The PDK used here is IHP SG13G2 with a modified .lib file: the timing, capacitance and power values were changed, while the .lef, .gds and wire RC files are unchanged. All results below are for the modified .lib, and differ from what the original PDK gives.

**config.mk**
```make
export PLATFORM = ihp-sg13g2
export DESIGN_NAME = sid_filter_mixer_mc
export DESIGN_NICKNAME = d
export VERILOG_FILES = /design/src/rtl/sid_filter_mixer_mc_pkg.sv /design/src/rtl/sid_filter_mixer_mc_svf_mac.sv /design/src/rtl/sid_filter_mixer_mc.sv
export SDC_FILE = /design/constraint.sdc
export NUM_CORES = 1
export LEC_CHECK = 0
export ABC_AREA = 1
export CELL_PAD_IN_SITES_DETAIL_PLACEMENT = 0
export CELL_PAD_IN_SITES_GLOBAL_PLACEMENT = 1
export CORE_UTILIZATION = 50
export CTS_BUF_LIST = sg13g2_buf_8 sg13g2_buf_16
export CTS_CLUSTER_SIZE = 4
export DETAILED_ROUTE_END_ITERATION = 8
export DONT_BUFFER_PORTS = 1
export HOLD_SLACK_MARGIN = 0.08
export LIB_FILES = /design/modified/sg13g2_stdcell_typ_1p20V_25C.lib
export PLACE_DENSITY_LB_ADDON = 0.25
export SLEW_MARGIN = 40
export SYNTH_ARGS = -nofsm -noshare
export SYNTH_HDL_FRONTEND = slang
export SYNTH_SLANG_ARGS = --single-unit
```
**constraint.sdc**
```tcl
create_clock -name clk -period 16.7 [get_ports clk]
set_input_delay 1.67 -clock clk [delete_from_list [all_inputs] [get_ports clk]]
set_output_delay 1.67 -clock clk [all_outputs]
set_load 0.005 [all_outputs]
```
**src/rtl/sid_filter_mixer_mc_pkg.sv**
```systemverilog
// Shared definitions for the multi-voice SID filter/mixer: FSM states,
// Q-format shift constants and a width-parametrised signed saturator.
package sid_filter_mixer_mc_pkg;

    typedef enum logic [2:0] {
        ST_IDLE  = 3'd0,
        ST_ACCUM = 3'd1,
        ST_LP    = 3'd2,
        ST_HP    = 3'd3,
        ST_BP    = 3'd4,
        ST_MIX   = 3'd5,
        ST_OUT   = 3'd6
    } state_e;

    localparam int F_FRAC    = 16;
    localparam int Q_FRAC    = 12;
    localparam int VOL_UNITY = 16;
    localparam int VOL_SHIFT = $clog2(VOL_UNITY);

    // Clamp a wide signed value into the signed range of 'width' bits.
    function automatic logic signed [63:0] sat_signed(input logic signed [63:0] value,
                                                      input int               width);
        logic signed [63:0] hi_v;
        logic signed [63:0] lo_v;
        logic signed [63:0] res_v;
        hi_v = (64'sd1 <<< (width - 1)) - 64'sd1;
        lo_v = -(64'sd1 <<< (width - 1));
        if (value > hi_v) begin
            res_v = hi_v;
        end else if (value < lo_v) begin
            res_v = lo_v;
        end else begin
            res_v = value;
        end
        return res_v;
    endfunction

endpackage

```
**src/rtl/sid_filter_mixer_mc_svf_mac.sv**
```systemverilog
// Shared multiply-accumulate for the state-variable filter:
// res = sat(acc +/- ((a * coef) >>> frac)), coef treated as unsigned.
module sid_filter_mixer_mc_svf_mac
    import sid_filter_mixer_mc_pkg::*;
#(
    parameter int FILTER_BDEPTH      = 16,
    parameter int FILTER_COEF_BDEPTH = 16,
    parameter int ACC_BDEPTH         = FILTER_BDEPTH + 2
) (
    input  logic signed [ACC_BDEPTH-1:0]         acc,
    input  logic signed [FILTER_BDEPTH-1:0]      a,
    input  logic        [FILTER_COEF_BDEPTH-1:0] coef,
    input  logic        [4:0]                    frac,
    input  logic                                 sub,
    output logic signed [FILTER_BDEPTH-1:0]      res
);

    localparam int PW = FILTER_BDEPTH + FILTER_COEF_BDEPTH + 1;

    logic signed [PW-1:0] prod_s;
    logic signed [PW-1:0] term_s;
    logic signed [63:0]   sum_s;

    // Single shared multiplier; the 64-bit sum cannot overflow before saturation.
    always_comb begin
        prod_s = PW'(a) * $signed(PW'({1'b0, coef}));
        term_s = prod_s >>> frac;
        if (sub) begin
            sum_s = 64'(acc) - 64'(term_s);
        end else begin
            sum_s = 64'(acc) + 64'(term_s);
        end
        res = FILTER_BDEPTH'(sat_signed(sum_s, FILTER_BDEPTH));
    end

endmodule

```
**src/rtl/sid_filter_mixer_mc.sv**
```systemverilog
// Time-multiplexed Chamberlin SVF plus voice mixer and master volume;
// one mono saturated sample per accepted strobe after CHANNELS+5 cycles.
module sid_filter_mixer_mc
    import sid_filter_mixer_mc_pkg::*;
#(
    parameter int CHANNELS           = 3,
    parameter int AUDIO_BDEPTH       = 8,
    parameter int FILTER_BDEPTH      = 16,
    parameter int FILTER_COEF_BDEPTH = 16,
    parameter int INPUT_GAIN_BITS    = 6
) (
    input  logic                             clk,
    input  logic                             rst_n,
    input  logic                             sample_strobe,
    input  logic [CHANNELS*AUDIO_BDEPTH-1:0] audio_in,
    input  logic [CHANNELS-1:0]              filt_route,
    input  logic [FILTER_COEF_BDEPTH-1:0]    f_coefficient,
    input  logic [FILTER_COEF_BDEPTH-1:0]    q_coefficient,
    input  logic                             en_lowpass,
    input  logic                             en_bandpass,
    input  logic                             en_highpass,
    input  logic [4:0]                       volume,
    output logic signed [AUDIO_BDEPTH-1:0]   audio_out,
    output logic                             out_valid,
    output logic                             busy,
    output logic                             overrun
);

    localparam int AB = AUDIO_BDEPTH;
    localparam int FB = FILTER_BDEPTH;
    localparam int CW = FILTER_COEF_BDEPTH;
    localparam int IW = (CHANNELS > 1) ? $clog2(CHANNELS) : 1;
    localparam int MW = FB + 4;
    localparam int AW = FB + 2;
    localparam int OW = MW + 6;
    localparam logic signed [MW-1:0] MIX_ZERO = '0;

    state_e                   state_r;
    state_e                   state_s;
    logic                     busy_r;
    logic                     overrun_r;
    logic                     out_valid_r;
    logic signed [AB-1:0]     audio_out_r;
    logic [CHANNELS*AB-1:0]   voices_r;
    logic [CHANNELS-1:0]      route_r;
    logic [CW-1:0]            f_r;
    logic [CW-1:0]            q_r;
    logic                     en_lp_r;
    logic                     en_bp_r;
    logic                     en_hp_r;
    logic [4:0]               vol_r;
    logic [IW-1:0]            ch_r;
    logic signed [FB-1:0]     fin_r;
    logic signed [FB-1:0]     lp_r;
    logic signed [FB-1:0]     bp_r;
    logic signed [FB-1:0]     hp_r;
    logic signed [MW-1:0]     byp_r;
    logic signed [MW-1:0]     mix_r;

    logic                     accum_s;
    logic                     lp_ld_s;
    logic                     hp_ld_s;
    logic                     bp_ld_s;
    logic                     mix_ld_s;
    logic                     out_ld_s;
    logic signed [AW-1:0]     mac_acc_s;
    logic signed [FB-1:0]     mac_a_s;
    logic [CW-1:0]            mac_coef_s;
    logic [4:0]               mac_frac_s;
    logic                     mac_sub_s;
    logic signed [FB-1:0]     mac_res_s;

    logic signed [AB-1:0]     voice_s;
    logic signed [FB-1:0]     gain_s;
    logic signed [FB-1:0]     fin_next_s;
    logic signed [MW-1:0]     byp_next_s;
    logic signed [MW-1:0]     mix_s;
    logic signed [OW-1:0]     scaled_s;
    logic signed [AB-1:0]     out_s;

    // State register; busy mirrors "next state is not idle" so it is registered.
    always_ff @(posedge clk or negedge rst_n) begin
        if (!rst_n) begin
            state_r <= ST_IDLE;
            busy_r  <= 1'b0;
        end else begin
            state_r <= state_s;
            busy_r  <= (state_s != ST_IDLE);
        end
    end

    // Next-state sequencing: per-channel accumulate, then LP, HP, BP, mix, output.
    always_comb begin
        state_s = state_r;
        case (state_r)
            ST_IDLE: begin
                if (sample_strobe) begin
                    state_s = ST_ACCUM;
                end else begin
                    state_s = ST_IDLE;
                end
            end
            ST_ACCUM: begin
                if (ch_r == IW'(CHANNELS - 1)) begin
                    state_s = ST_LP;
                end else begin
                    state_s = ST_ACCUM;
                end
            end
            ST_LP:   state_s = ST_HP;
            ST_HP:   state_s = ST_BP;
            ST_BP:   state_s = ST_MIX;
            ST_MIX:  state_s = ST_OUT;
            ST_OUT:  state_s = ST_IDLE;
            default: state_s = ST_IDLE;
        endcase
    end

    // Per-state datapath strobes and operand steering for the shared MAC.
    always_comb begin
        accum_s    = 1'b0;
        lp_ld_s    = 1'b0;
        hp_ld_s    = 1'b0;
        bp_ld_s    = 1'b0;
        mix_ld_s   = 1'b0;
        out_ld_s   = 1'b0;
        mac_acc_s  = '0;
        mac_a_s    = '0;
        mac_coef_s = '0;
        mac_frac_s = 5'd0;
        mac_sub_s  = 1'b0;
        case (state_r)
            ST_ACCUM: accum_s = 1'b1;
            ST_LP: begin
                lp_ld_s    = 1'b1;
                mac_acc_s  = AW'(lp_r);
                mac_a_s    = bp_r;
                mac_coef_s = f_r;
                mac_frac_s = 5'(F_FRAC);
            end
            ST_HP: begin
                hp_ld_s    = 1'b1;
                mac_acc_s  = AW'(fin_r) - AW'(lp_r);
                mac_a_s    = bp_r;
                mac_coef_s = q_r;
                mac_frac_s = 5'(Q_FRAC);
                mac_sub_s  = 1'b1;
            end
            ST_BP: begin
                bp_ld_s    = 1'b1;
                mac_acc_s  = AW'(bp_r);
                mac_a_s    = hp_r;
                mac_coef_s = f_r;
                mac_frac_s = 5'(F_FRAC);
            end
            ST_MIX:  mix_ld_s = 1'b1;
            ST_OUT:  out_ld_s = 1'b1;
            default: accum_s  = 1'b0;
        endcase
    end

    sid_filter_mixer_mc_svf_mac #(
        .FILTER_BDEPTH      (FB),
        .FILTER_COEF_BDEPTH (CW),
        .ACC_BDEPTH         (AW)
    ) u_mac (
        .acc  (mac_acc_s),
        .a    (mac_a_s),
        .coef (mac_coef_s),
        .frac (mac_frac_s),
        .sub  (mac_sub_s),
        .res  (mac_res_s)
    );

    // Voice gain-up, mix sum and final volume/saturation arithmetic.
    always_comb begin
        voice_s    = $signed(voices_r[ch_r*AB +: AB]);
        gain_s     = FB'(voice_s) <<< INPUT_GAIN_BITS;
        fin_next_s = FB'(sat_signed(64'(fin_r) + 64'(gain_s), FB));
        byp_next_s = byp_r + MW'(gain_s);
        mix_s      = byp_r
                   + (en_lp_r ? MW'(lp_r) : MIX_ZERO)
                   + (en_bp_r ? MW'(bp_r) : MIX_ZERO)
                   + (en_hp_r ? MW'(hp_r) : MIX_ZERO);
        scaled_s   = OW'(mix_r) * $signed(OW'({1'b0, vol_r}));
        out_s      = AB'(sat_signed(64'((scaled_s >>> VOL_SHIFT) >>> INPUT_GAIN_BITS), AB));
    end

    // Input capture on an accepted strobe plus all datapath register updates.
    always_ff @(posedge clk or negedge rst_n) begin
        if (!rst_n) begin
            voices_r    <= '0;
            route_r     <= '0;
            f_r         <= '0;
            q_r         <= '0;
            en_lp_r     <= 1'b0;
            en_bp_r     <= 1'b0;
            en_hp_r     <= 1'b0;
            vol_r       <= 5'd0;
            ch_r        <= '0;
            fin_r       <= '0;
            byp_r       <= '0;
            lp_r        <= '0;
            bp_r        <= '0;
            hp_r        <= '0;
            mix_r       <= '0;
            audio_out_r <= '0;
            out_valid_r <= 1'b0;
        end else begin
            out_valid_r <= 1'b0;
            if ((state_r == ST_IDLE) && sample_strobe) begin
                voices_r <= audio_in;
                route_r  <= filt_route;
                f_r      <= f_coefficient;
                q_r      <= q_coefficient;
                en_lp_r  <= en_lowpass;
                en_bp_r  <= en_bandpass;
                en_hp_r  <= en_highpass;
                vol_r    <= (volume > 5'(VOL_UNITY)) ? 5'(VOL_UNITY) : volume;
                ch_r     <= '0;
                fin_r    <= '0;
                byp_r    <= '0;
            end
            if (accum_s) begin
                ch_r <= ch_r + IW'(1);
                if (route_r[ch_r]) begin
                    fin_r <= fin_next_s;
                end else begin
                    byp_r <= byp_next_s;
                end
            end
            if (lp_ld_s) begin
                lp_r <= mac_res_s;
            end
            if (hp_ld_s) begin
                hp_r <= mac_res_s;
            end
            if (bp_ld_s) begin
                bp_r <= mac_res_s;
            end
            if (mix_ld_s) begin
                mix_r <= mix_s;
            end
            if (out_ld_s) begin
                audio_out_r <= out_s;
                out_valid_r <= 1'b1;
            end
        end
    end

    // Sticky flag for strobes that arrive while a sample is still in flight.
    always_ff @(posedge clk or negedge rst_n) begin
        if (!rst_n) begin
            overrun_r <= 1'b0;
        end else if (sample_strobe && (state_r != ST_IDLE)) begin
            overrun_r <= 1'b1;
        end else begin
            overrun_r <= overrun_r;
        end
    end

    assign audio_out = audio_out_r;
    assign out_valid = out_valid_r;
    assign busy      = busy_r;
    assign overrun   = overrun_r;

endmodule

```
**ihp-sg13g2_excerpts/config.mk**
```make
# Excerpt of ihp-sg13g2/config.mk
# The design's config.mk overrides what is set with ?=.
export DONT_USE_CELLS += \
sg13g2_lgcp_1 \
sg13g2_sighold \
sg13g2_slgcp_1 \
sg13g2_dfrbp_2
export IO_PLACER_V ?= Metal2
export IO_PLACER_H ?= Metal3
export CORE_MARGIN ?= 17.5
export PLACE_DENSITY ?= 0.65
export MIN_ROUTING_LAYER    ?= Metal2
export MAX_ROUTING_LAYER    ?= Metal5
```
**ihp-sg13g2_excerpts/tech.lef**
```lef
# Excerpt of ihp-sg13g2/lef/sg13g2_tech.lef
LAYER Metal2
  TYPE ROUTING ;
  DIRECTION VERTICAL ;
  PITCH 0.48 ;
  WIDTH 0.20 ;
END Metal2
LAYER Metal3
  TYPE ROUTING ;
  DIRECTION HORIZONTAL ;
  PITCH 0.42 ;
  WIDTH 0.20 ;
END Metal3
LAYER Metal4
  TYPE ROUTING ;
  DIRECTION VERTICAL ;
  PITCH 0.48 ;
  WIDTH 0.20 ;
END Metal4
LAYER Metal5
  TYPE ROUTING ;
  DIRECTION HORIZONTAL ;
  PITCH 0.42 ;
  WIDTH 0.20 ;
END Metal5
# Excerpt of ihp-sg13g2/lef/sg13g2_stdcell.lef
SITE CoreSite
  CLASS CORE ;
  SIZE 0.48 BY 3.78 ;
END CoreSite
```
**ihp-sg13g2_excerpts/setRC.tcl**
```tcl
# Excerpt of ihp-sg13g2/setRC.tcl
# kohm/um and pF/um, for estimates until the routed wires are extracted.
set_layer_rc -layer Metal2 -resistance 2.53519E-03 -capacitance 1.69121E-04
set_layer_rc -layer Metal3 -resistance 1.54329E-03 -capacitance 1.82832E-04
set_layer_rc -layer Metal4 -resistance 6.31424E-04 -capacitance 1.66454E-04
set_layer_rc -layer Metal5 -resistance 6.84051E-04 -capacitance 8.57431E-05
set_wire_rc -signal -resistance 2.07259E-03 -capacitance 1.73072E-04
set_wire_rc -clock -resistance 2.48603E-03 -capacitance 1.44812E-04
```
**ihp-sg13g2_excerpts/modified/cells.lib**
```liberty
/* Modified .lib (not the original IHP SG13G2 values) */
/* Excerpt of the modified library that the flow read. Cells: for some kinds of gate, the type with
   the most total area after synthesis (run 1). It also covers part of the worst setup path after
   synthesis (run 1). Delay tables are given for some arcs of that path, cut to the rows and columns
   near its slews and loads. Further tables are examples, with their first few index points only.
   Everything else is left out. */
/* /design/modified/sg13g2_stdcell_typ_1p20V_25C.lib (modified) */
library (sg13g2_stdcell_typ_1p20V_25C) {
  delay_model : table_lookup;
  capacitive_load_unit (1,pf);
  leakage_power_unit : "1pW";
  time_unit : "1ns";
  voltage_unit : "1V";
  nom_voltage : 1.2;
  power_lut_template (POWER_7x7ds1) {
    variable_1 : input_transition_time;
    variable_2 : total_output_net_capacitance;
  }
  lu_table_template (TIMING_DELAY_7x7ds1) {
    variable_1 : input_net_transition;
    variable_2 : total_output_net_capacitance;
  }
  power_lut_template (passive_POWER_7x1ds1) {
    variable_1 : input_transition_time;
  }
  cell (sg13g2_a21oi_1) {
    area : 9.072;
    cell_leakage_power : 111.043;
    pin (Y) {
      direction : "output";
      function : "!((A1*A2)+B1)";
      timing () {
        related_pin : "A1";
        timing_sense : negative_unate;
        timing_type : combinational;
        cell_rise (TIMING_DELAY_7x7ds1) {
          index_1 ("0.0186, 0.0966, 0.174");
          index_2 ("0.001, 0.0234, 0.039");
          values ( \
            "0.0473793, 0.18049, 0.271423", \
            "0.0733743, 0.213274, 0.304635", \
            "0.087604, 0.240837, 0.333361" \
          );
        }
      }
    }
    pin (A1) {
      direction : "input";
      capacitance : 0.00289336;
      rise_capacitance : 0.00286648;
      fall_capacitance : 0.00292024;
    }
    pin (A2) {
      direction : "input";
      capacitance : 0.00292751;
      rise_capacitance : 0.00297199;
      fall_capacitance : 0.00288303;
    }
    pin (B1) {
      direction : "input";
      capacitance : 0.00276316;
      rise_capacitance : 0.00283085;
      fall_capacitance : 0.00269548;
    }
  }
  cell (sg13g2_and2_1) {
    area : 9.072;
    cell_leakage_power : 67.4289;
    pin (X) {
      direction : "output";
      function : "(A*B)";
      timing () {
        related_pin : "A";
        timing_sense : positive_unate;
        timing_type : combinational;
        cell_rise (TIMING_DELAY_7x7ds1) {
          index_1 ("0.0186, 0.0966");
          index_2 ("0.001, 0.0234, 0.039");
          values ( \
            "0.0914905, 0.186413, 0.246723", \
            "0.135912, 0.232178, 0.292383" \
          );
        }
      }
    }
    pin (A) {
      direction : "input";
      capacitance : 0.00266969;
      rise_capacitance : 0.00267159;
      fall_capacitance : 0.00266778;
    }
    pin (B) {
      direction : "input";
      capacitance : 0.00266293;
      rise_capacitance : 0.00271897;
      fall_capacitance : 0.00260688;
    }
  }
  cell (sg13g2_buf_16) {
    area : 45.36;
    cell_leakage_power : 734.257;
    pin (X) {
      direction : "output";
      function : "A";
    }
    pin (A) {
      direction : "input";
      capacitance : 0.0194369;
      rise_capacitance : 0.0197628;
      fall_capacitance : 0.019111;
    }
  }
  cell (sg13g2_buf_8) {
    area : 23.5872;
    pin (X) {
      direction : "output";
      function : "A";
      timing () {
        related_pin : "A";
        timing_sense : positive_unate;
        timing_type : combinational;
        cell_rise (TIMING_DELAY_7x7ds1) {
          index_1 ("0.0186, 0.0966, 0.174");
          index_2 ("0.001, 0.1872");
          values ( \
            "0.0564291, 0.129998", \
            "0.0946153, 0.169372", \
            "0.119459, 0.196199" \
          );
        }
      }
    }
    pin (A) {
      direction : "input";
      capacitance : 0.00976499;
      rise_capacitance : 0.00992809;
      fall_capacitance : 0.0096019;
    }
  }
  cell (sg13g2_dfrbpq_1) {
    area : 48.9888;
    cell_leakage_power : 357.361;
    pin (Q) {
      direction : "output";
      function : "IQ";
      timing () {
        related_pin : "CLK";
        timing_sense : non_unate;
        timing_type : rising_edge;
        cell_fall (TIMING_DELAY_7x7ds1) {
          index_1 ("0.0186, 0.0966");
          index_2 ("0.001, 0.0234, 0.039");
          values ( \
            "0.225256, 0.305312, 0.355847", \
            "0.280165, 0.360405, 0.41114" \
          );
        }
      }
    }
    pin (CLK) {
      direction : "input";
      capacitance : 0.00373907;
      rise_capacitance : 0.00400862;
      fall_capacitance : 0.00342459;
      internal_power () {
        rise_power (passive_POWER_7x1ds1) {
          index_1 ("0.0186, 0.0966");
          values ( \
            "0.00961072, 0.00927463" \
          );
        }
      }
    }
    pin (D) {
      direction : "input";
      capacitance : 0.00191649;
      rise_capacitance : 0.00190287;
      fall_capacitance : 0.00193012;
    }
    pin (RESET_B) {
      direction : "input";
      capacitance : 0.00686699;
      rise_capacitance : 0.0068804;
      fall_capacitance : 0.00685581;
    }
    ff (IQ,IQN) {
      clear : "RESET_B'";
      clocked_on : "CLK";
      next_state : "D";
    }
  }
  cell (sg13g2_inv_1) {
    area : 5.4432;
    cell_leakage_power : 39.062;
    pin (Y) {
      direction : "output";
      function : "!(A)";
      timing () {
        related_pin : "A";
        timing_sense : negative_unate;
        timing_type : combinational;
        cell_rise (TIMING_DELAY_7x7ds1) {
          index_1 ("0.0186, 0.0966");
          index_2 ("0.001, 0.0234");
          values ( \
            "0.0203591, 0.0840479", \
            "0.0394351, 0.126105" \
          );
        }
      }
    }
    pin (A) {
      direction : "input";
      capacitance : 0.00309685;
      rise_capacitance : 0.00315274;
      fall_capacitance : 0.00304097;
    }
  }
  cell (sg13g2_mux2_1) {
    area : 18.144;
    cell_leakage_power : 135.486;
    pin (X) {
      direction : "output";
      function : "(!S*A0)+(S*A1)";
      timing () {
        related_pin : "A0";
        timing_sense : positive_unate;
        timing_type : combinational;
        cell_rise (TIMING_DELAY_7x7ds1) {
          index_1 ("0.0186, 0.0966");
          index_2 ("0.001, 0.0234");
          values ( \
            "0.0692086, 0.131073", \
            "0.100319, 0.162475" \
          );
        }
      }
    }
    pin (A0) {
      direction : "input";
      capacitance : 0.00297519;
      rise_capacitance : 0.00302062;
      fall_capacitance : 0.00292975;
    }
    pin (A1) {
      direction : "input";
      capacitance : 0.00308653;
      rise_capacitance : 0.00313178;
      fall_capacitance : 0.00304128;
    }
    pin (S) {
      direction : "input";
      capacitance : 0.00540383;
      rise_capacitance : 0.00545335;
      fall_capacitance : 0.00535431;
    }
  }
  cell (sg13g2_nand2_1) {
    area : 7.2576;
    cell_leakage_power : 57.6844;
    pin (Y) {
      direction : "output";
      function : "!(A*B)";
      internal_power () {
        related_pin : "B";
        rise_power (POWER_7x7ds1) {
          index_1 ("0.0186, 0.0966, 0.174");
          index_2 ("0.001, 0.0234");
          values ( \
            "0.00166879, 0.00179501", \
            "0.00153828, 0.00167855", \
            "0.00163781, 0.0016258" \
          );
        }
      }
    }
    pin (A) {
      direction : "input";
      capacitance : 0.00297251;
      rise_capacitance : 0.00301547;
      fall_capacitance : 0.00292955;
    }
    pin (B) {
      direction : "input";
      capacitance : 0.00306746;
      rise_capacitance : 0.00318891;
      fall_capacitance : 0.00294601;
    }
  }
  cell (sg13g2_nand2_2) {
    area : 10.8864;
    pin (Y) {
      direction : "output";
      function : "!(A*B)";
      timing () {
        related_pin : "B";
        timing_sense : negative_unate;
        timing_type : combinational;
        cell_rise (TIMING_DELAY_7x7ds1) {
          index_1 ("0.0186, 0.0966");
          index_2 ("0.001, 0.0468");
          values ( \
            "0.0228898, 0.084002", \
            "0.0453586, 0.124159" \
          );
        }
      }
    }
    pin (A) {
      direction : "input";
      capacitance : 0.00575937;
      rise_capacitance : 0.00585475;
      fall_capacitance : 0.005664;
    }
    pin (B) {
      direction : "input";
      capacitance : 0.00588452;
      rise_capacitance : 0.00613088;
      fall_capacitance : 0.00563817;
    }
  }
  cell (sg13g2_nor2_1) {
    area : 7.2576;
    cell_leakage_power : 51.4126;
    pin (Y) {
      direction : "output";
      function : "!(A+B)";
      timing () {
        related_pin : "A";
        timing_sense : negative_unate;
        timing_type : combinational;
        cell_rise (TIMING_DELAY_7x7ds1) {
          index_1 ("0.0186, 0.0966, 0.174");
          index_2 ("0.001, 0.0234");
          values ( \
            "0.0406895, 0.167729", \
            "0.0636423, 0.197919", \
            "0.076114, 0.22426" \
          );
        }
      }
    }
    pin (A) {
      direction : "input";
      capacitance : 0.0031319;
      rise_capacitance : 0.00310255;
      fall_capacitance : 0.00316126;
    }
    pin (B) {
      direction : "input";
      capacitance : 0.00300663;
      rise_capacitance : 0.00308255;
      fall_capacitance : 0.0029307;
    }
  }
  cell (sg13g2_o21ai_1) {
    area : 9.072;
    cell_leakage_power : 72.1848;
    pin (Y) {
      direction : "output";
      function : "!((A1+A2)*B1)";
      timing () {
        related_pin : "A1";
        timing_sense : negative_unate;
        timing_type : combinational;
        cell_rise (TIMING_DELAY_7x7ds1) {
          index_1 ("0.0186, 0.0966, 0.174");
          index_2 ("0.001, 0.0234");
          values ( \
            "0.0721888, 0.241517", \
            "0.102976, 0.276515", \
            "0.122995, 0.306466" \
          );
        }
      }
    }
    pin (A1) {
      direction : "input";
      capacitance : 0.00411329;
      rise_capacitance : 0.0042263;
      fall_capacitance : 0.00400028;
    }
    pin (A2) {
      direction : "input";
      capacitance : 0.00407553;
      rise_capacitance : 0.0043036;
      fall_capacitance : 0.00384747;
    }
    pin (B1) {
      direction : "input";
      capacitance : 0.00391575;
      rise_capacitance : 0.00402554;
      fall_capacitance : 0.00380596;
    }
  }
  cell (sg13g2_or2_1) {
    area : 9.072;
    cell_leakage_power : 102.257;
    pin (X) {
      direction : "output";
      function : "(A+B)";
      timing () {
        related_pin : "A";
        timing_sense : positive_unate;
        timing_type : combinational;
        cell_rise (TIMING_DELAY_7x7ds1) {
          index_1 ("0.0186, 0.0966");
          index_2 ("0.001, 0.0234, 0.039");
          values ( \
            "0.0648217, 0.140692, 0.19064", \
            "0.10756, 0.184032, 0.234041" \
          );
        }
      }
    }
    pin (A) {
      direction : "input";
      capacitance : 0.00232062;
      rise_capacitance : 0.00231174;
      fall_capacitance : 0.0023295;
    }
    pin (B) {
      direction : "input";
      capacitance : 0.00215929;
      rise_capacitance : 0.00220802;
      fall_capacitance : 0.00211055;
    }
  }
  cell (sg13g2_xnor2_1) {
    area : 14.5152;
    cell_leakage_power : 186.976;
    pin (Y) {
      direction : "output";
      function : "!(A^B)";
      timing () {
        related_pin : "A";
        timing_sense : non_unate;
        timing_type : combinational;
        cell_rise (TIMING_DELAY_7x7ds1) {
          index_1 ("0.0186, 0.0966");
          index_2 ("0.001, 0.0234");
          values ( \
            "0.0794183, 0.272166", \
            "0.119629, 0.319131" \
          );
        }
      }
      internal_power () {
        related_pin : "B";
        rise_power (POWER_7x7ds1) {
          index_1 ("0.0186, 0.0966, 0.174");
          index_2 ("0.001, 0.0234");
          values ( \
            "0.00644327, 0.0064165", \
            "0.00617015, 0.00629785", \
            "0.00617467, 0.00630914" \
          );
        }
      }
    }
    pin (A) {
      direction : "input";
      capacitance : 0.00736454;
      rise_capacitance : 0.00740802;
      fall_capacitance : 0.00732107;
    }
    pin (B) {
      direction : "input";
      capacitance : 0.00666569;
      rise_capacitance : 0.00669359;
      fall_capacitance : 0.00663778;
    }
  }
}
```
The following results are with the modified .lib, not the original.
Use of the excerpt's cells after synthesis (run 1)
cells by type
  cell              count  area (sq um)
  dfrbpq_1          187    9160.9
  nand2_1           1153   8368.0
  xnor2_1           266    3861.0
  nor2_1            517    3752.2
  inv_1             638    3472.8
  a21oi_1           340    3084.5
  nand2_2           215    2340.6
  o21ai_1           156    1415.2
  mux2_1            61     1106.8
  buf_16            22     997.9
  buf_8             35     825.6
  and2_1            13     117.9
  or2_1             9      81.6
  other types (26)  1348   13579.8
  total             4960   52164.8

Cell delays on the worst setup path before layout (run 1)
Ideal clock, no wire load.

start of the path
  kind = register -> register
  clock arrival at the launching flip-flop = 0.0000 ns

arc by arc
  cell               arc       transitions   slew at the input (ns)  output load (pF)  arc delay (ns)  output arrival (ns)
  dfrbpq_1           CLK to Q  rise to fall  0.0000                  0.0191            0.2768          0.2768
  buf_16             A to X    fall to fall  0.0970                  0.0242            0.1055          0.3824
  nor2_1             A to Y    fall to rise  0.0234                  0.0058            0.0697          0.4521
  nand2_2            A to Y    rise to fall  0.0652                  0.0096            0.0572          0.5093
  buf_8              A to X    fall to fall  0.0452                  0.0363            0.0891          0.5984
  nand2_2            B to Y    fall to rise  0.0302                  0.0099            0.0386          0.6370
  buf_8              A to X    rise to rise  0.0330                  0.0522            0.0838          0.7208
  buf_16             A to X    rise to rise  0.0401                  0.0359            0.0740          0.7948
  nand2_1            A to Y    rise to fall  0.0241                  0.0057            0.0480          0.8428
  nand2_2            A to Y    fall to rise  0.0442                  0.0099            0.0381          0.8809
  buf_8              A to X    rise to rise  0.0358                  0.0425            0.0813          0.9622
  nand2_1            B to Y    rise to fall  0.0355                  0.0106            0.0757          1.0379
  [... 36 more ...]  -         -             -                       -                 -               -
  nand2_2            A to Y    fall to rise  0.0889                  0.0060            0.0435          4.7082
  nand3_1            A to Y    rise to fall  0.0338                  0.0115            0.1060          4.8142
  nand3_1            A to Y    fall to rise  0.1122                  0.0090            0.0773          4.8915
  nand2_1            B to Y    rise to fall  0.0687                  0.0056            0.0668          4.9582
  nand2_2            B to Y    fall to rise  0.0455                  0.0058            0.0378          4.9960
  nand2_2            A to Y    rise to fall  0.0283                  0.0096            0.0463          5.0423
  buf_8              A to X    fall to fall  0.0399                  0.0447            0.0896          5.1318
  buf_16             A to X    fall to fall  0.0331                  0.0566            0.0807          5.2126
  nand2_2            A to Y    fall to rise  0.0272                  0.0058            0.0277          5.2403
  nand2_2            A to Y    rise to fall  0.0361                  0.0169            0.0641          5.3044
  nor2_2             B to Y    fall to rise  0.0594                  0.0059            0.0566          5.3610
  nor2_2             B to Y    rise to fall  0.0482                  0.0019            0.0276          5.3885

end of the path
  arrival time = 5.3885 ns
  data required time = 16.5253 ns
  slack = 11.1368 ns

The following results are with the modified .lib, not the original.
==> key figures, run 1 <==
Clock network
  – Hold-fix buffers, CTS: 0
  – Clock Tree Buf Depth: 3
  – Num CTS Buffers: 49
  – Clk root buf: buf_16
  – Clock transition at path regs: 0.03 ns
  – TritonCTS clock tree: built
  – TritonCTS Sinks: 187
  – Worst skew pair latency: 0.32 ns
  – H-tree depth: 5
  – Resized cells post-CTS: 0
  – Post-CTS Setup Repair Bufs: 0

Synthesis
  – Cell count after synthesis: 4960
  – Synthesized area per cell: 10.5 um2
  – Post-synth cell types: 39
  – Most numerous cell in the Yosys netlist: nand2_1
  – Synthesized cell area: 52200 um2
  – Post-synth top cells: nand2_1 (1153), inv_1 (638), nor2_1 (517)
  – Yosys top cell by area: dfrbpq_1
  – Area share of the largest cell type after synthesis: 17.6%
  – Synth Net Count: 5030
  – Largest cells by area after synthesis: dfrbpq_1 (18%), nand2_1 (16%), nand3_1 (8.1%)
  – Part of the Yosys area used for sequential elements: 17.6%
  – Synth Register Bits: 187
  – Primary FF master, synth: dfrbpq_1
  – Yosys warns: 1

Drt
  – Wirelength, routed: 107000 um
  – Post-DRT Antenna Nets: 0
  – Drt drc: 0
  – Vias/cell: 5.73
  – WL per Instance: 21.7 um
  – 1st-iter DRT viols: 1200
  – WL Metal2: 53200 um
  – Top routing layer in use: Metal5
  – Metal4 wire length: 2440 um
  – Drt pass-1 iters: 5
  – DR vias: 28300
  – Routed length on Metal3: 51800 um

Outcome
  – Failing checks: max-fanout violations
  – Status: complete, but fails checks

STA
  – Worst slew pin tran: 1.01 ns
  – Fin crit share: 44.4%
  – Fmax: 135 MHz
  – Max-fanout violation count: 2
  – Rel. slew slack: 59.7%
  – Clock period minus final worst setup slack: 7.41 ns
  – Setup_tns: 0 ns
  – Slew Viols, Final: 0
  – Final hold viol count: 0
  – RSZ-0062 raised after global routing: no
  – Layout Skew: 0.00979 ns
  – Final setup vio count: 0

Hold path
  – Hold WC Path Type: flop to flop
  – Hold Path Stages: 2
  – Hold_sp: byp_r[0]
  – WHS Endpoint: byp_r[0]

Critical path
  – Buf+Inv Stages, Crit Path: 11
  – CP top delay family: simple AND/OR/NAND/NOR gates
  – Most used cell, CP: nand2_2
  – Worst stage delay on the critical path: 0.50 ns
  – CP Max Fanout: 8
  – WP data arrival: 7.55 ns
  – R2R cell count: 62
  – Critical path type: flop to flop
  – R2R setup slack: 9.29 ns
  – Worst setup SP type: flop
  – Critical Path Sink Type: flop
  – Worst r2r dst: bp_r[5]
  – Critical path's slowest cell: o21ai_1
  – RR Startpoint: state_r[2]
  – Required time of the worst setup path: 16.84 ns

Die
  – Core area: 104000 um2
  – Die area: 128000 um2
  – Initial core utilization: 50.3%
  – Cell row count: 85
  – Top-level I/O count: 81
  – Die Y: 358 um
  – Die width: 358 um
  – Tapcells: 0

Finish
  – Design area: 52400 um2
  – Share of cells above drive strength 1: 9.76%
  – Area Growth Syn to Fin: 0.403%
  – NumNets Final: 5017
  – Antenna cells: 0

Placement
  – Hpwl dp: 89900 um
  – Gp weighted congestion: 0.467
  – Number of port buffers: 0
  – Placed cell areas: 50100 um2

Global route
  – Pin count of the biggest net entering global routing: 188
  – First-pass GRT wire length: 168000 um
  – Initial antenna violation count: 0
  – Vias in the first global route: 27900
  – All-Layer GR Usage: 10.8%
  – Grt ovf: 0

Job
  – Maxcap violations: 0
cells by family after synthesis:
logic type,Yosys count,share of synthesized area (%)
and+or+nand+nor,2861,45.5
buffers and inverters,893,13.6
AOI/OAI and AO/OA,568,10.4
xor gates and xnor gates,387,10.8
DFF,187,17.6
muxes,64,2.24
worst register-to-register path: cells and delay by family (launching register included):
family,cells,stage delay (ns)
buf+inv,11,1.59
flops,1,0.43
xor+xnor,2,0.55
compound gates,3,0.78
simple gates,46,3.86
sequential cells by signal (all words and copies together), names as in the netlist, 2 cells and up:
signal	cells
voices_r	24
byp_r	20
mix_r	20
bp_r	16
f_r	16
fin_r	16
hp_r	16
lp_r	16
q_r	16
audio_out	8
vol_r	5
route_r	3
state_r	3
ch_r	2
cells in the final DEF, fill, tap and decap left out, drive strengths merged:
cell type	netlist	layout
xor2	121	121
a22oi	26	26
nand2b	185	185
o21ai	156	156
mux2	64	64
a221oi	10	10
and3	4	4
or2	9	9
buf	196	182
nor3	30	30
nand3	465	465
xnor2	266	266
nand3b	22	22
nor4	1	1
nand4	6	6
and2	13	13
nor2	632	632
inv	696	701
a21oi	361	361
nand2	1368	1368
nor2b	126	126
dfrbpq	187	187
a21o	15	15
per-layer routing:
metal   global-route usage (%)  vias to the layer above
Metal5                       0                        -
Metal3                    19.5                      372
Metal1                       -                    15500
Metal4                  0.0824                        2
Metal2                    24.0                    12500
worst max path at each step:
stage / start / to / slack, ns / cells after the start
global placement: state_r[1] / lp_r[0] / 9.52 / 70
finish: state_r[2] / bp_r[5] / 9.29 / 62
global route: state_r[1] / lp_r[2] / 8.49 / 72
floorplan: state_r[0] / lp_r[14] / 11.14 / 59
CTS: state_r[2] / bp_r[3] / 9.35 / 62
detailed placement: state_r[1] / bp_r[3] / 9.38 / 72
layout make-up:
type	count	area, um2
clock inverters	5	27.2
inverters	696	4050
repair buffers	133	982
multi-input cells	3880	35900
clock buffers	49	2220
fillers	6593	51300
flip-flops and latches	187	9160
through the flow:
step | util (%) | worst slack (ns) | std cells | hold slack [ns]
finish | 50.5 | 9.29 | 4950 | 0.399
global route | 50.5 | 8.49 | 4950 | 0.416
CTS | 50.5 | 9.35 | 4949 | 0.399
detailed placement | 48.3 | 9.38 | 4895 | 0.388
global placement | 48.3 | 9.52 | 4895 | 0.379
floorplan | - | 11.14 | 4960 | 0.365
Power of run 1 is not shown: default switching activity piles up to over one toggle a cycle in this logic, so the estimate is an artifact.
==> run 2, diff against run 1 <==
==> constraint.sdc (replaced) <==
create_clock -name clk -period 7.3 [get_ports clk]
set_input_delay 0.73 -clock clk [delete_from_list [all_inputs] [get_ports clk]]
set_output_delay 0.73 -clock clk [all_outputs]
set_load 0.005 [all_outputs]
The following results are with the modified .lib, not the original.
==> run 2 against run 1 <==
Effect of this change: critical endpoint is now lp_r[2]; flip-flop and latch count stayed put; setup slack worse by 8.6 ns; the run still ends with max-fanout violations unresolved; global-route usage is 0.080 points lower; non-clock buffer count is 63 higher; final cell count rose by 1.3%.
==> key figures, run 2 (synthesis gave the netlist of run 1 again) <==
STA
  – Max-fanout violation count: 2
  – Final hold viol count: 0
  – Layout Skew: 0.0244 ns
  – Fmax: 151 MHz
  – Slew Viols, Final: 0
  – Fin crit share: 91.0%
  – Final setup vio count: 0
  – Clock period minus final worst setup slack: 6.64 ns
  – Rel. slew slack: 64.4%
  – Worst slew pin tran: 0.893 ns

Critical path
  – Worst setup SP type: flop
  – Most used cell, CP: nand2_2
  – Critical Path Sink Type: flop
  – Worst stage delay on the critical path: 0.34 ns
  – CP Max Fanout: 8
  – Required time of the worst setup path: 7.43 ns
  – WP data arrival: 6.78 ns
  – Critical path type: flop to flop
  – Critical path's slowest cell: dfrbpq_2

Drt
  – Drt drc: 0
  – Post-DRT Antenna Nets: 0
  – Vias/cell: 5.70
  – WL per Instance: 21.5 um
  – Drt pass-1 iters: 7
  – DR vias: 28600
  – 1st-iter DRT viols: 1097
  – Wirelength, routed: 108000 um

Finish
  – NumNets Final: 5080
  – Final Non-Filler Cells: 5013
  – Multi-input logic area: 36000 um2
  – Design area: 53100 um2
  – Most frequent cells in the layout: nand2_1 (1152), inv_1 (643), nor2_1 (517)
  – Share of cells above drive strength 1: 10.7%
  – Layout fillers: 6567
  – Regs by FF count: voices_r: 24 flops, byp_r: 20 flops, mix_r: 20 flops
  – Commonest non-fill, non-tap cell in the layout: nand2_1
  – Area Growth Syn to Fin: 1.75%
  – Reg with most FFs: voices_r
  – Antenna cells: 0
  – Storage element area: 9160 um2
  – Largest register FFs: 24

Clock network
  – Hold-fix buffers, CTS: 0
  – H-tree depth: 5
  – TritonCTS clock tree: built
  – Worst skew pair latency: 0.33 ns
  – Clock Tree Buf Depth: 3
  – TritonCTS Sinks: 187
  – Num CTS Buffers: 49
  – Clk root buf: buf_16
  – Clock transition at path regs: 0.02 ns

Placement
  – Number of port buffers: 0
  – Gp weighted congestion: 0.476
  – Hpwl dp: 89800 um
  – Inst Count DP: 4915
  – Placed cell areas: 50300 um2

Global route
  – Pin count of the biggest net entering global routing: 188
  – Vias in the first global route: 28000
  – First-pass GRT wire length: 167000 um
  – Grt ovf: 0
  – Initial antenna violation count: 0
  – All-Layer GR Usage: 10.7%

Die
  – Die width: 358 um
  – Core area: 104000 um2
  – Cell row count: 85
  – Tapcells: 0
  – Top-level I/O count: 81
  – Initial core utilization: 50.3%
  – Die area: 128000 um2
  – Die Y: 358 um

Outcome
  – Status: complete, but fails checks
  – Failing checks: max-fanout violations

Hold path
  – Hold WC Path Type: flop to flop

Job
  – Maxcap violations: 0
## run 2: cell types whose count changed in the layout (fill, tap and decap cells not counted)
cell,change
buf_2,+32
buf_1,+16
buf_4,+9
buf_8,+6
a21oi_1,-3
a21oi_2,+3
dfrbpq_1,-2
dfrbpq_2,+2
nand2_1,-1
nand2_2,+1
## run 2: repair_timing
action / CTS / global route
gates resized for setup: 0 / 22
setup buffers: 0 / 43
setup endpoints to repair: 0 / 45
## run 2: cell type report
class,count,share of cell area [%]
clock buffer,49,4.19
clock inverter,5,0.0513
inverter,696,7.63
multi-input combinational,3880,67.7
sequential,187,17.3
timing repair buffer,196,3.13
## run 2: through the flow
| step | worst slack [ns] | hold WS [ns] | TNS, ns | util, % |
|---|---|---|---|---|
| after floorplan | 1.74 | 0.365 | 0 | - |
| after global placement | 0.595 | 0.380 | 0 | 48.5 |
| after detailed placement | 0.487 | 0.382 | 0 | 48.5 |
| after CTS | 0.435 | 0.394 | 0 | 50.7 |
| after global routing | -0.0183 | 0.412 | -0.0664 | 51.2 |
| final | 0.657 | 0.391 | 0 | 51.2 |
## run 2: per-layer routing
layer   up-vias  GRT usage [%]  routed length [um]
Metal5        -              0                  35
Metal4        4         0.0527                2460
Metal3      398           19.5               52000
Metal2    12600           23.6               53300
Metal1    15600              -                   -
## run 2: worst paths after layout
kind / startpoint / to / slack (ns) / cells past startpoint
max: state_r[2] / lp_r[2] / 0.66 / 70
max in group asynchronous: rst_n / f_r[11] / 5.70 / 1
max reg2reg: state_r[2] / lp_r[2] / 0.66 / 70
min: byp_r[0] / byp_r[0] / 0.39 / 2
min in group asynchronous: rst_n / audio_out[4] / 0.55 / 0
min reg2reg: byp_r[0] / byp_r[0] / 0.39 / 2
## run 2: critical path: cells and delay by family (launching register included)
kind | cells | cell delay, ns
simple gates | 58 | 4.79
buf+inv | 11 | 1.16
compound gates | 1 | 0.13
flops | 1 | 0.34
Power of run 2 is left out for the same reason.
==> run 3, diff against run 2 <==
==> constraint.sdc (replaced) <==
create_clock -name clk -period 6.25 [get_ports clk]
set_input_delay 0.625 -clock clk [delete_from_list [all_inputs] [get_ports clk]]
set_output_delay 0.625 -clock clk [all_outputs]
set_load 0.005 [all_outputs]
The following results are with the modified .lib, not the original.
==> run 3 against run 2 <==
Effect of this change: the run still ends with max-fanout violations unresolved; clock-buffer cell count stayed put; final area is 5.2% higher; global-route usage is 0.25 points higher; clock skew is 0.0017 ns higher; register-to-register slack worse by 0.65 ns; worst hold slack better by 0.0014 ns; die area stayed put.
==> key figures, run 3 (synthesis gave the netlist of run 1 again) <==
STA
  – RSZ-0062 raised after global routing: yes
  – Worst slew pin tran: 0.909 ns
  – Rel. slew slack: 63.8%
  – Layout Skew: 0.0261 ns
  – Final setup vio count: 0
  – Clock period minus final worst setup slack: 6.25 ns
  – Fmax: 160 MHz
  – Final hold viol count: 0
  – Max-fanout violation count: 2
  – Fin crit share: 99.9%
  – Slew Viols, Final: 0

Critical path
  – Critical path's slowest cell: xor2_1
  – Worst stage delay on the critical path: 0.32 ns
  – Crit path launch: state_r[2]
  – WP data arrival: 6.40 ns
  – RR Startpoint: state_r[2]
  – Critical Path Sink Type: flop
  – Worst Setup EP: lp_r[3]
  – R2R setup slack: 0.003 ns
  – Worst r2r dst: lp_r[3]
  – Worst setup SP type: flop
  – R2R cell count: 54
  – Required time of the worst setup path: 6.40 ns
  – Critical path type: flop to flop
  – Most used cell, CP: nand2_2
  – CP Max Fanout: 8

Die
  – Initial core utilization: 50.3%
  – Cell row count: 85
  – Die area: 128000 um2
  – Top-level I/O count: 81
  – Die Y: 358 um
  – Core area: 104000 um2
  – Tapcells: 0
  – Die width: 358 um

Placement
  – Hpwl dp: 90600 um
  – Gp weighted congestion: 0.486
  – Number of port buffers: 0

Global route
  – First-pass GRT wire length: 171000 um
  – GR Util Metal4: 0.0626%
  – GR Layer Usage Metal2: 24.2%
  – All-Layer GR Usage: 11.0%
  – Initial antenna violation count: 0
  – Most used routing layer: Metal2
  – Metal3 Use GR: 19.8%
  – Pin count of the biggest net entering global routing: 188
  – Vias in the first global route: 28500
  – Grt ovf: 0

Clock network
  – Hold-fix buffers, CTS: 0
  – TritonCTS clock tree: built
  – TritonCTS Sinks: 187
  – Clock transition at path regs: 0.02 ns
  – Clock Tree Buf Depth: 3
  – H-tree depth: 5
  – Clk root buf: buf_16
  – Num CTS Buffers: 49
  – Worst skew pair latency: 0.33 ns

Finish
  – Commonest non-fill, non-tap cell in the layout: nand2_1
  – Most frequent cells in the layout: nand2_1 (1091), inv_1 (631), nor2_1 (493)
  – Regs by FF count: voices_r: 24 flops, byp_r: 20 flops, mix_r: 20 flops
  – Reg with most FFs: voices_r
  – Fin util: 53.9%
  – Share of cells above drive strength 1: 14.3%
  – Layout fillers: 6519
  – Largest register FFs: 24
  – Area Growth Syn to Fin: 7.03%
  – Antenna cells: 0
  – NumNets Final: 5274

Outcome
  – Failing checks: max-fanout violations
  – Status: complete, but fails checks

Drt
  – WL per Instance: 21.5 um
  – Drt drc: 0
  – Drt pass-1 iters: 5
  – 1st-iter DRT viols: 1176
  – Vias/cell: 5.65
  – DR vias: 29400
  – Post-DRT Antenna Nets: 0
  – Wirelength, routed: 112000 um

Hold path
  – Hold WC Path Type: flop to flop
  – Hold Path Stages: 2

Job
  – Maxcap violations: 0
[run 3: cell count changes in the layout (fill, tap and decap cells not counted), moves of 27 or more]
cell | before | now
a21oi_1 | 337 | 310
nand2_1 | 1152 | 1091
a21oi_2 | 24 | 51
nand2_2 | 216 | 277
buf_8 | 7 | 37
buf_1 | 148 | 269
[run 3: routing by layer]
metal   part of all wire, %  wire (um)
Metal2                   49      55200
Metal5                 0.24        273
Metal3                   48      53200
Metal4                  2.7       3060
[run 3: repair_timing]
action                     4_1_cts  5_1_grt
gates resized for setup         15      201
setup endpoints to repair       45       48
pin swaps                       36      176
setup buffers                   48      154
[run 3: critical path, delay by kind of cell, from the launching register on]
kind	cells	cell delay, ns
flops	1	0.26
simple gates	26	1.96
compound gates	4	0.39
buf+inv	15	1.35
xor+xnor	9	2.11
[run 3: final cells by class]
class	instances	area (um2)	area share (%)
Multi-Input combinational cell	3880	36500	65.3
Sequential cell	187	9160	16.4
Inverter	696	4110	7.37
Timing Repair Buffer	390	3840	6.87
Clock buffer	49	2220	3.98
Clock inverter	5	27.2	0.0487
[run 3: worst min path at each step]
stage | start | endpoint | slack [ns]
finish | byp_r[0] | byp_r[0] | 0.39
global route | q_coefficient[4] | q_r[4] | 0.33
CTS | volume[2] | vol_r[2] | 0.39
detailed placement | byp_r[1] | byp_r[1] | 0.38
global placement | byp_r[1] | byp_r[1] | 0.38
floorplan | byp_r[0] | byp_r[0] | 0.36
[run 3: per-stage QoR]
stage          setup WS (ns)  TNS (ns)  hold WS [ns]  instances  area (um2)
2_1_floorplan          0.687         0         0.365       4960       52200
3_3_place_gp         -0.0562     -1.00         0.381       4951       50800
3_5_place_dp          -0.117     -3.32         0.384       4951       50800
4_1_cts              0.00106         0         0.390       5053       53600
5_1_grt               -0.529    -22.33         0.332       5207       55800
6_report             0.00335         0         0.392       5207       55800
Power of run 3 is left out for the same reason.
